<file path="src/rtl/enemy_spawner.sv">
`default_nettype none
// ============================================================================
//  Module      : enemy_spawner
//  Description : Produces up to three enemy targets for the rocket fire
//                logic. Each slot is spawned at a pseudo-random x on the top
//                row, stepped down one pixel per move tick, and freed on a
//                kill or when it reaches the base line. Counts bases hit and
//                raises game_over once LIVES bases have been reached.
//                Optional build macro ENEMY_SPEEDUP_EN shortens the move
//                period as the kill count grows.
//  Revision    : 1.0 - initial release
// ============================================================================
module enemy_spawner #(
  parameter int OUT_WIDTH      = 8,
  parameter int SPAWN_INTERVAL = 64,
  parameter int MOVE_DIV       = 16,
  parameter int Y_LIMIT        = 200,
  parameter int X_MARGIN       = 8,
  parameter int LIVES          = 3
) (
  input  logic                 clk,
  input  logic                 rst,
  input  logic                 enable,
  input  logic                 enemy1_kill,
  input  logic                 enemy2_kill,
  input  logic                 enemy3_kill,
  output logic [OUT_WIDTH-1:0] xenemy1,
  output logic [OUT_WIDTH-1:0] yenemy1,
  output logic [OUT_WIDTH-1:0] xenemy2,
  output logic [OUT_WIDTH-1:0] yenemy2,
  output logic [OUT_WIDTH-1:0] xenemy3,
  output logic [OUT_WIDTH-1:0] yenemy3,
  output logic                 spawn_enemy1,
  output logic                 spawn_enemy2,
  output logic                 spawn_enemy3,
  output logic                 enemy_reached,
  output logic [3:0]           lives_lost,
  output logic                 game_over
);

  // --------------------------------------------------------------------------
  // Constants
  // --------------------------------------------------------------------------
  localparam int c_NSLOT   = 3;
  localparam int c_SPAWN_W = $clog2(SPAWN_INTERVAL);
  localparam int c_MOVE_W  = $clog2(MOVE_DIV);

  localparam logic [c_SPAWN_W-1:0] c_SPAWN_RELOAD = c_SPAWN_W'(SPAWN_INTERVAL - 1);
  localparam logic [c_MOVE_W-1:0]  c_MOVE_RELOAD  = c_MOVE_W'(MOVE_DIV - 1);
  localparam logic [c_SPAWN_W-1:0] c_SPAWN_ONE    = c_SPAWN_W'(1);
  localparam logic [c_MOVE_W-1:0]  c_MOVE_ONE     = c_MOVE_W'(1);

  localparam logic [OUT_WIDTH-1:0] c_X_LO    = OUT_WIDTH'(X_MARGIN);
  localparam logic [OUT_WIDTH-1:0] c_X_HI    = OUT_WIDTH'((2 ** OUT_WIDTH) - 1 - X_MARGIN);
  localparam logic [OUT_WIDTH-1:0] c_Y_LIMIT = OUT_WIDTH'(Y_LIMIT);
  localparam logic [OUT_WIDTH-1:0] c_Y_ONE   = OUT_WIDTH'(1);
  localparam logic [3:0]           c_LIVES   = 4'(LIVES);
  localparam logic [15:0]          c_LFSR_SEED = 16'hACE1;

  // Top-level game states
  localparam logic [1:0] c_ST_RESET = 2'd0;
  localparam logic [1:0] c_ST_RUN   = 2'd1;
  localparam logic [1:0] c_ST_PAUSE = 2'd2;
  localparam logic [1:0] c_ST_OVER  = 2'd3;

  // --------------------------------------------------------------------------
  // Registers and wires
  // --------------------------------------------------------------------------
  logic [1:0]           r_state;
  logic [15:0]          r_lfsr;
  logic [c_SPAWN_W-1:0] r_spawn_cnt;
  logic [c_MOVE_W-1:0]  r_move_cnt;
  logic [OUT_WIDTH-1:0] r_x [c_NSLOT];
  logic [OUT_WIDTH-1:0] r_y [c_NSLOT];
  logic [c_NSLOT-1:0]   r_active;
  logic                 r_reached;
  logic [3:0]           r_lives;
  logic                 r_over;

  logic                 w_run;
  logic                 w_live;
  logic                 w_spawn_fire;
  logic                 w_tick;
  logic                 w_go_over;
  logic                 w_lfsr_fb;
  logic [c_NSLOT-1:0]   w_kill_req;
  logic [c_NSLOT-1:0]   w_kill_ok;
  logic [c_NSLOT-1:0]   w_reach;
  logic [c_NSLOT-1:0]   w_step;
  logic [c_NSLOT-1:0]   w_spawn_sel;
  logic [1:0]           w_reach_cnt;
  logic [4:0]           w_lives_sum;
  logic [3:0]           w_lives_next;
  logic [OUT_WIDTH-1:0] w_lfsr_x;
  logic [OUT_WIDTH-1:0] w_spawn_x;
  logic [c_MOVE_W-1:0]  w_move_reload;

  assign w_kill_req = {enemy3_kill, enemy2_kill, enemy1_kill};

  // Work (counting, moving, spawning) happens only in cycles spent in RUN;
  // kills are honoured in RUN and PAUSE.
  assign w_run        = (r_state == c_ST_RUN);
  assign w_live       = (r_state == c_ST_RUN) || (r_state == c_ST_PAUSE);
  assign w_spawn_fire = w_run && (r_spawn_cnt == '0);
  assign w_tick       = w_run && (r_move_cnt == '0);

  // Fibonacci LFSR, taps 16/14/13/11 mapped onto bits 15/13/12/10
  assign w_lfsr_fb = r_lfsr[15] ^ r_lfsr[13] ^ r_lfsr[12] ^ r_lfsr[10];
  assign w_lfsr_x  = r_lfsr[OUT_WIDTH-1:0];

  // Keep spawned enemies at least X_MARGIN pixels away from either edge
  assign w_spawn_x = (w_lfsr_x < c_X_LO) ? c_X_LO :
                     (w_lfsr_x > c_X_HI) ? c_X_HI : w_lfsr_x;

  // Per-slot kill, reach, step and spawn-target decode
  always_comb begin
    w_kill_ok   = '0;
    w_reach     = '0;
    w_step      = '0;
    w_spawn_sel = '0;
    for (int i = 0; i < c_NSLOT; i++) begin
      w_kill_ok[i] = w_live && w_kill_req[i] && r_active[i];
      // A kill landing on the same cycle as a reach takes precedence
      w_reach[i]   = w_tick && r_active[i] && !w_kill_ok[i] && (r_y[i] == c_Y_LIMIT);
      w_step[i]    = w_tick && r_active[i] && !w_kill_ok[i] && (r_y[i] != c_Y_LIMIT);
    end
    // Descending scan so the lowest-index free slot is the one left selected.
    // A slot being killed or reaching this cycle is still active, hence busy.
    for (int i = c_NSLOT - 1; i >= 0; i--) begin
      if (w_spawn_fire && !r_active[i]) begin
        w_spawn_sel    = '0;
        w_spawn_sel[i] = 1'b1;
      end
    end
  end

  // Number of slots reaching on this tick and the saturated life count
  always_comb begin
    w_reach_cnt  = {1'b0, w_reach[0]} + {1'b0, w_reach[1]} + {1'b0, w_reach[2]};
    w_lives_sum  = {1'b0, r_lives} + {3'b000, w_reach_cnt};
    w_lives_next = (w_lives_sum > {1'b0, c_LIVES}) ? c_LIVES : w_lives_sum[3:0];
    w_go_over    = w_live && (w_lives_next == c_LIVES);
  end

`ifdef ENEMY_SPEEDUP_EN
  logic [7:0]  r_kills;
  logic [1:0]  w_kill_cnt;
  logic [8:0]  w_kills_sum;
  logic [1:0]  w_level;
  logic [31:0] w_div_shifted;

  // Speed level from the kill count and the resulting prescaler reload
  always_comb begin
    w_kill_cnt    = {1'b0, w_kill_ok[0]} + {1'b0, w_kill_ok[1]} + {1'b0, w_kill_ok[2]};
    w_kills_sum   = {1'b0, r_kills} + {7'b0000000, w_kill_cnt};
    w_level       = (r_kills >= 8'd24) ? 2'd3 : r_kills[4:3];
    w_div_shifted = 32'(MOVE_DIV) >> w_level;
    // Never let the period fall below two cycles
    w_move_reload = (w_div_shifted <= 32'd2) ? c_MOVE_ONE
                                             : c_MOVE_W'(w_div_shifted - 32'd1);
  end

  // Honoured-kill counter; holds at its maximum rather than wrapping back
  always_ff @(posedge clk) begin
    if (rst) begin
      r_kills <= '0;
    end else if (w_kill_cnt != 2'd0) begin
      r_kills <= w_kills_sum[8] ? 8'hFF : w_kills_sum[7:0];
    end
  end
`else
  assign w_move_reload = c_MOVE_RELOAD;
`endif

  // Game FSM, LFSR and the spawn / move timers
  always_ff @(posedge clk) begin
    if (rst) begin
      r_state     <= c_ST_RESET;
      r_lfsr      <= c_LFSR_SEED;
      r_spawn_cnt <= c_SPAWN_RELOAD;
      r_move_cnt  <= c_MOVE_RELOAD;
    end else begin
      case (r_state)
        c_ST_RESET: begin
          r_state     <= c_ST_RUN;
          r_spawn_cnt <= c_SPAWN_RELOAD;
          r_move_cnt  <= c_MOVE_RELOAD;
        end
        c_ST_RUN: begin
          r_lfsr      <= {r_lfsr[14:0], w_lfsr_fb};
          r_spawn_cnt <= w_spawn_fire ? c_SPAWN_RELOAD : (r_spawn_cnt - c_SPAWN_ONE);
          r_move_cnt  <= w_tick ? w_move_reload : (r_move_cnt - c_MOVE_ONE);
          if (w_go_over) begin
            r_state <= c_ST_OVER;
          end else if (!enable) begin
            r_state <= c_ST_PAUSE;
          end
        end
        c_ST_PAUSE: begin
          if (w_go_over) begin
            r_state <= c_ST_OVER;
          end else if (enable) begin
            r_state <= c_ST_RUN;
          end
        end
        default: begin
          r_state <= c_ST_OVER;
        end
      endcase
    end
  end

  // Slot occupancy and positions; position holds when a slot is freed
  always_ff @(posedge clk) begin
    if (rst) begin
      r_active <= '0;
      for (int i = 0; i < c_NSLOT; i++) begin
        r_x[i] <= '0;
        r_y[i] <= '0;
      end
    end else begin
      for (int i = 0; i < c_NSLOT; i++) begin
        if (w_spawn_sel[i]) begin
          r_active[i] <= 1'b1;
          r_x[i]      <= w_spawn_x;
          r_y[i]      <= '0;
        end else if (w_kill_ok[i] || w_reach[i]) begin
          r_active[i] <= 1'b0;
        end else if (w_step[i]) begin
          r_y[i] <= r_y[i] + c_Y_ONE;
        end
        // Game over clears every slot, overriding anything above
        if (w_go_over || (r_state == c_ST_OVER)) begin
          r_active[i] <= 1'b0;
        end
      end
    end
  end

  // Reach pulse, lives counter and sticky game-over flag
  always_ff @(posedge clk) begin
    if (rst) begin
      r_reached <= 1'b0;
      r_lives   <= '0;
      r_over    <= 1'b0;
    end else begin
      r_reached <= |w_reach;
      if (w_live) begin
        r_lives <= w_lives_next;
      end
      if (w_go_over) begin
        r_over <= 1'b1;
      end
    end
  end

  assign xenemy1       = r_x[0];
  assign yenemy1       = r_y[0];
  assign xenemy2       = r_x[1];
  assign yenemy2       = r_y[1];
  assign xenemy3       = r_x[2];
  assign yenemy3       = r_y[2];
  assign spawn_enemy1  = r_active[0];
  assign spawn_enemy2  = r_active[1];
  assign spawn_enemy3  = r_active[2];
  assign enemy_reached = r_reached;
  assign lives_lost    = r_lives;
  assign game_over     = r_over;

endmodule
`default_nettype wire

</file>
<file path="config.mk">
export PLATFORM = ihp-sg13g2
export DESIGN_NAME = enemy_spawner
export DESIGN_NICKNAME = d
export VERILOG_FILES = /design/src/rtl/enemy_spawner.sv
export SDC_FILE = /design/constraint.sdc
export NUM_CORES = 1
export LEC_CHECK = 0
export BUFFER_PORTS_ARGS = -buffer_cell sg13g2_buf_2
export CELL_PAD_IN_SITES_DETAIL_PLACEMENT = 2
export CELL_PAD_IN_SITES_GLOBAL_PLACEMENT = 2
export CORE_MARGIN = 18
export CORE_UTILIZATION = 35
export CTS_CLUSTER_DIAMETER = 50
export DETAILED_ROUTE_END_ITERATION = 10
export HOLD_SLACK_MARGIN = 0.12
export PLACE_DENSITY = 0.73
export SYNTH_ARGS = -nofsm -noshare
export SYNTH_HDL_FRONTEND = slang
export SYNTH_SLANG_ARGS = --single-unit
</file>
<file path="constraint.sdc">
create_clock -name clk -period 2.53 [get_ports clk]
set_clock_uncertainty 0.15 [all_clocks]
set_input_delay 0.3795 -clock clk [delete_from_list [all_inputs] [get_ports clk]]
set_output_delay 0.3795 -clock clk [all_outputs]
set_load 0.05 [all_outputs]
</file>
-- Yosys cells after proc, flatten, opt, wreduce, memory -nomap -nowiden
Memory sizes are Yosys's and may differ from the RTL's.
Cells that the tools add are included.
- bits in registers: 37
- RAM bits: 48
- input bits: 6
- output and inout bits: 57
- logic and storage cells: 148
- memories kept: 2
- memories (memory ; depth ; bits a word ; rd ports ; clocked after Yosys merged registers in ; wr ports ; line ; source):
    r_x ; 3 ; 8 ; 3 ; 0 ; 3 ; 73 ; logic [OUT_WIDTH-1:0] r_x [c_NSLOT];
    r_y ; 3 ; 8 ; 3 ; 0 ; 3 ; 74 ; logic [OUT_WIDTH-1:0] r_y [c_NSLOT];
- add/sub/neg operators: 8
- magnitude comparators: 3
- equality and inequality tests: 12
- multiplexer cells: 56
- bitwise operators: 12
- reductions and logical operators: 45
- operators with widths (kind ; number):
    8-bit two-way mux ; 11
    1-bit two-way mux ; 32
    8-bit by 1-bit adder with 8-bit output, second input constant ; 3
    8-bit == test, second input constant ; 3
    1-bit logical AND ; 24
    8-bit inequality test, second input constant ; 3
    6-bit one-hot mux with 2 select lines ; 1
    3-bit two-way mux ; 3
    1-bit bitwise OR ; 9
    8-bit greater-than comparator, second input constant ; 1
    8-bit by 4-bit < comparator with 1-bit output, second input constant ; 1
    2-bit two-way mux ; 4
    4-bit two-way mux ; 2
    4-bit one-hot mux with 2 select lines ; 1
    2-bit nonzero test ; 4
    1-bit zero test ; 6
    6-bit zero test ; 1
    6-bit two-way mux ; 1
    2-bit one-hot mux with 3 select lines ; 1
    6-bit by 1-bit subtractor with 6-bit output, second input constant ; 1
    4-bit by 2-bit adder with 5-bit output ; 1
    5-bit by 2-bit greater-than comparator with 1-bit output, second input constant ; 1
    1-bit logical OR ; 5
    2-bit == test, second input constant ; 2
    other kinds (13) ; 15

-- Logic depth before layout (Yosys ltp)
- depth in word-level cells: 16
- gate-level depth with buffers: 10

-- Least setup slack after synthesis
Ideal clock, no wire load.
- path type: flip-flop to flip-flop
- from: register r_state[1]
- to: memory r_y[1][7]
- setup time: 120 ps
- arrival time: 1364 ps
- data required time: 2260 ps
- slack: 896 ps
- cell stages (with the launch flop): 11
- path through: dfrbpq_1 -> buf_8 -> or4_1 -> nor4_2 -> nand3_1 -> buf_4 -> nor2b_2 -> and2_1 -> buf_4 -> a21o_1 -> a21o_1
- RTL lines (element ; line ; source):
    start: declaration ; 69 ; logic [1:0] r_state;
    start signal: assignment ; 178 ; r_state <= c_ST_RESET;
    start signal: assignment ; 185 ; r_state <= c_ST_RUN;
    start signal: assignment ; 194 ; r_state <= c_ST_OVER;
    end: declaration ; 74 ;

==> results.py <==
metrics = {
    "worst_setup_path": {
        "critPathLaunchType": "flop",
        "critical_path.top_delay_family": "compound AO/OA/AOI/OAI gates",
        "path_common_cell": "o21ai_1",
        "critPathSlowestCell": "a221oi_1",
        "path_cells": "or2_1, nor4_1, nor2b_1, a221oi_1, o21ai_1, o21ai_1",
        "r2r-end": "r_y[0][3]$_SDFFCE_PN0P_",
        "r2r_setup_slack_ps": 350,
        "max_stage_delay_ps": 620,
        "arrival_ps": 2190,
        "cp.required_ps": 2540,
        "path_buf_inv": 0,
        "crit_path_max_fanout": 8,
        "r2r-start": "r_y[0][0]$_SDFFCE_PN0P_",
        "path_class": "reg -> reg",
        "r2r_cells": 6,
        "cp-end-kind": "flop",
    },
    "pwr": {
        "finalPower_w": 0.00331,
        "p_comb_share_pct": 3.2,
        "power_density_nw_per_um2": 351,
        "p_int_w": 0.00277,
        "power.leakage_nw": 761,
        "switching_share_pct": 16.1,
        "power.share.clock_pct": 42.7,
        "seqPwrFrac_pct": 54.1,
        "vdd_drop_max_v": 0.00680,
        "switching_power_w": 0.000532,
    },
    "sta": {
        "timing.final.crit_share_pct": 86.0,
        "whs_ps": 135,
        "rsz0062_at_grt": "no",
        "min_period_ps": 2180,
        "tns_ps": 0,
        "drv_fanout": 1,
        "tightest_slew_ps": 710,
        "setup_viol": 0,
        "drv_slew": 0,
        "final-hold-violation-count": 0,
        "max_freq_ghz": 0.459,
        "setup_ws_ps": 353,
        "relSlewSlack_pct": 71.7,
    },
    "die": {
        "tap_cells": 0,
        "die_height_um": 184,
        "ios": 63,
        "initial_utilization_pct": 36.1,
        "core_area_um2": 21100,
        "rows": 38,
        "design.die.area_um2": 33700,
        "dieWidth_um": 184,
    },
    "drt": {
        "drtPass1Iterations": 6,
        "wl_per_cell_um": 26.5,
        "drt-initial-drc-count": 124,
        "viasPerCell": 5.49,
        "vias": 3354,
        "drc": 0,
        "routed_wl_mm": 16.2,
        "ant_nets": 0,
    },
    "grt": {
        "grt_pass1_wl_mm": 25.5,
        "grt_pass1_vias": 3756,
        "grt_use_total_pct": 6.70,
        "antenna_found_initial": 0,
        "grt_start_max_net_pins": 17,
        "grt-ovfl-total": 0,
    },
    "clock_network": {
        "cts_resized": 0,
        "numCtsBuffers": 17,
        "cts_tree": "done",
        "cts_setup_buffers": 0,
        "htree_levels": 4,
        "insertion_delay_ps": 300,
        "numClockSinks": 83,
        "cts-hold-fix-buffers": 0,
        "clk_pin_slew_ps": 30,
        "clock_path_buffers": 2,
        "root_buffer": "buf_8",
    },
    "run": {
        "maxCapViolCount": 0,
    },
    "worst_hold_path": {
        "hold_depth": 2,
        "min_to": "game_over$_SDFFE_PP0P_",
        "worstHoldPathType": "reg -> reg",
        "hold_path_startpoint": "game_over$_SDFFE_PP0P_",
    },
    "placed_design": {
        "hpwl_mm": 12.4,
        "place_ws_ps": 296,
        "place.gp.congestion": 0.475,
        "port_buffers": 60,
    },
    "synth": {
        "synth-seq-area-share_pct": 53.4,
        "ys_warn_count": 1,
        "synthesis.area_um2": 7620,
        "postSynthAreaPerCell_um2": 16.8,
        "ys.flop_type": "dfrbpq_1",
        "ys_ff_latch": 83,
        "ys_types": 37,
        "synthCells": 452,
    },
    "cells_and_area": {
        "mostFrequentLayoutCells": "dfrbpq_1 (83), tiehi (83), nand2_1 (62)",
        "drive_above_1_share_pct": 14.2,
        "antenna_cells": 0,
        "nets": 606,
        "fillers": 1395,
        "syn_to_final_growth_pct": 23.8,
        "fin_util_pct": 44.7,
    },
    "run_status": {
        "status": "finished, violations left",
        "violations": "max-fanout violations",
    },
}
-- registers in the layout, summed over array words and instances (netlist names) --
signal / count
enemy_reached: 1
game_over: 1
lives_lost: 2
r_active: 3
r_lfsr: 16
r_move_cnt: 4
r_spawn_cnt: 6
r_state: 2
r_x: 24
r_y: 24
-- cells by family (layout without fill, tap and decap cells) --
kind of cell           after synthesis  after routing  share of synthesized area [%]
XOR/XNOR                            14             14                           2.67
multiplexers                        20             20                           4.77
flip-flops                          83             83                           53.4
other                                2             85                          0.191
buffers and inverters               41            117                           4.38
AND/OR/NAND/NOR                    200            200                           22.9
AO/OA/AOI/OAI                       92             92                           11.7
-- metrics by stage --
step	cell area [um2]	std cells
floorplan	8220	535
global placement	8600	581
detailed placement	8600	581
CTS	9420	611
global route	9420	611
finish	9420	611
-- cells in the mapped netlist, drive strengths merged (3+ instances only) --
| library cell | number | area [um2] |
|---|---|---|
| dfrbpq | 83 | 4070 |
| nand2 | 65 | 483 |
| o21ai | 44 | 399 |
| a21oi | 35 | 323 |
| nor2 | 34 | 254 |
| buf | 30 | 274 |
| nand2b | 22 | 200 |
| mux2 | 20 | 363 |
| or2 | 14 | 127 |
| and2 | 13 | 118 |
| nor2b | 12 | 112 |
| inv | 11 | 59.9 |
| nor3 | 11 | 107 |
| nor4 | 10 | 131 |
| a21o | 9 | 114 |
| nand3 | 8 | 72.6 |
| xnor2 | 8 | 116 |
| xor2 | 6 | 87.1 |
| nand3b | 3 | 38.1 |
-- worst reg2reg max path, delay by kind of cell, from the launching register on --
family          cells  stage delay, ps
simple gates        3             790
flops               1             210
compound gates      3             880
-- routing by layer --
layer	wire (um)	vias to the layer above	track usage [%]
Metal1	-	1803	-
Metal2	9040	1534	16.9
Metal3	7070	17	10.6
Metal4	50	0	0
Metal5	0	-	0
-- worst max path at each step --
stage | start | to | cells after the start
floorplan | r_state[1]$_SDFFE_PP0P_ | r_y[1][7]$_SDFFCE_PN0P_ | 10
global placement | r_y[0][4]$_SDFFCE_PN0P_ | r_y[0][0]$_SDFFCE_PN0P_ | 5
detailed placement | r_y[0][4]$_SDFFCE_PN0P_ | r_y[0][3]$_SDFFCE_PN0P_ | 6
CTS | r_y[0][4]$_SDFFCE_PN0P_ | r_y[0][3]$_SDFFCE_PN0P_ | 6
global route | r_y[0][4]$_SDFFCE_PN0P_ | r_y[0][3]$_SDFFCE_PN0P_ | 6
finish | r_y[0][0]$_SDFFCE_PN0P_ | r_y[0][3]$_SDFFCE_PN0P_ | 6
-- power groups by stage --
stage / sequential [W] / combinational (W) / clock (W)
6_report: 0.00179 / 0.000107 / 0.00141
2_1_floorplan: 0.00180 / 0.0000924 / 0
4_1_cts: 0.00179 / 0.000107 / 0.00144
3_3_place_gp: 0.00180 / 0.000103 / 0
3_5_place_dp: 0.00180 / 0.000106 / 0
5_1_grt: 0.00179 / 0.000122 / 0.00150
-- cell type report --
cell class / count / area, um2 / share of cell area, %
repair buffers: 76 / 660 / 7.01
clock inverters: 13 / 70.8 / 0.751
clock buffers: 17 / 749 / 7.95
inverters: 11 / 59.9 / 0.635
multi-input cells: 326 / 3200 / 34.0
flip-flops and latches: 83 / 4070 / 43.1
tie cells: 85 / 617 / 6.55
Power figures use the tool's default switching activity.
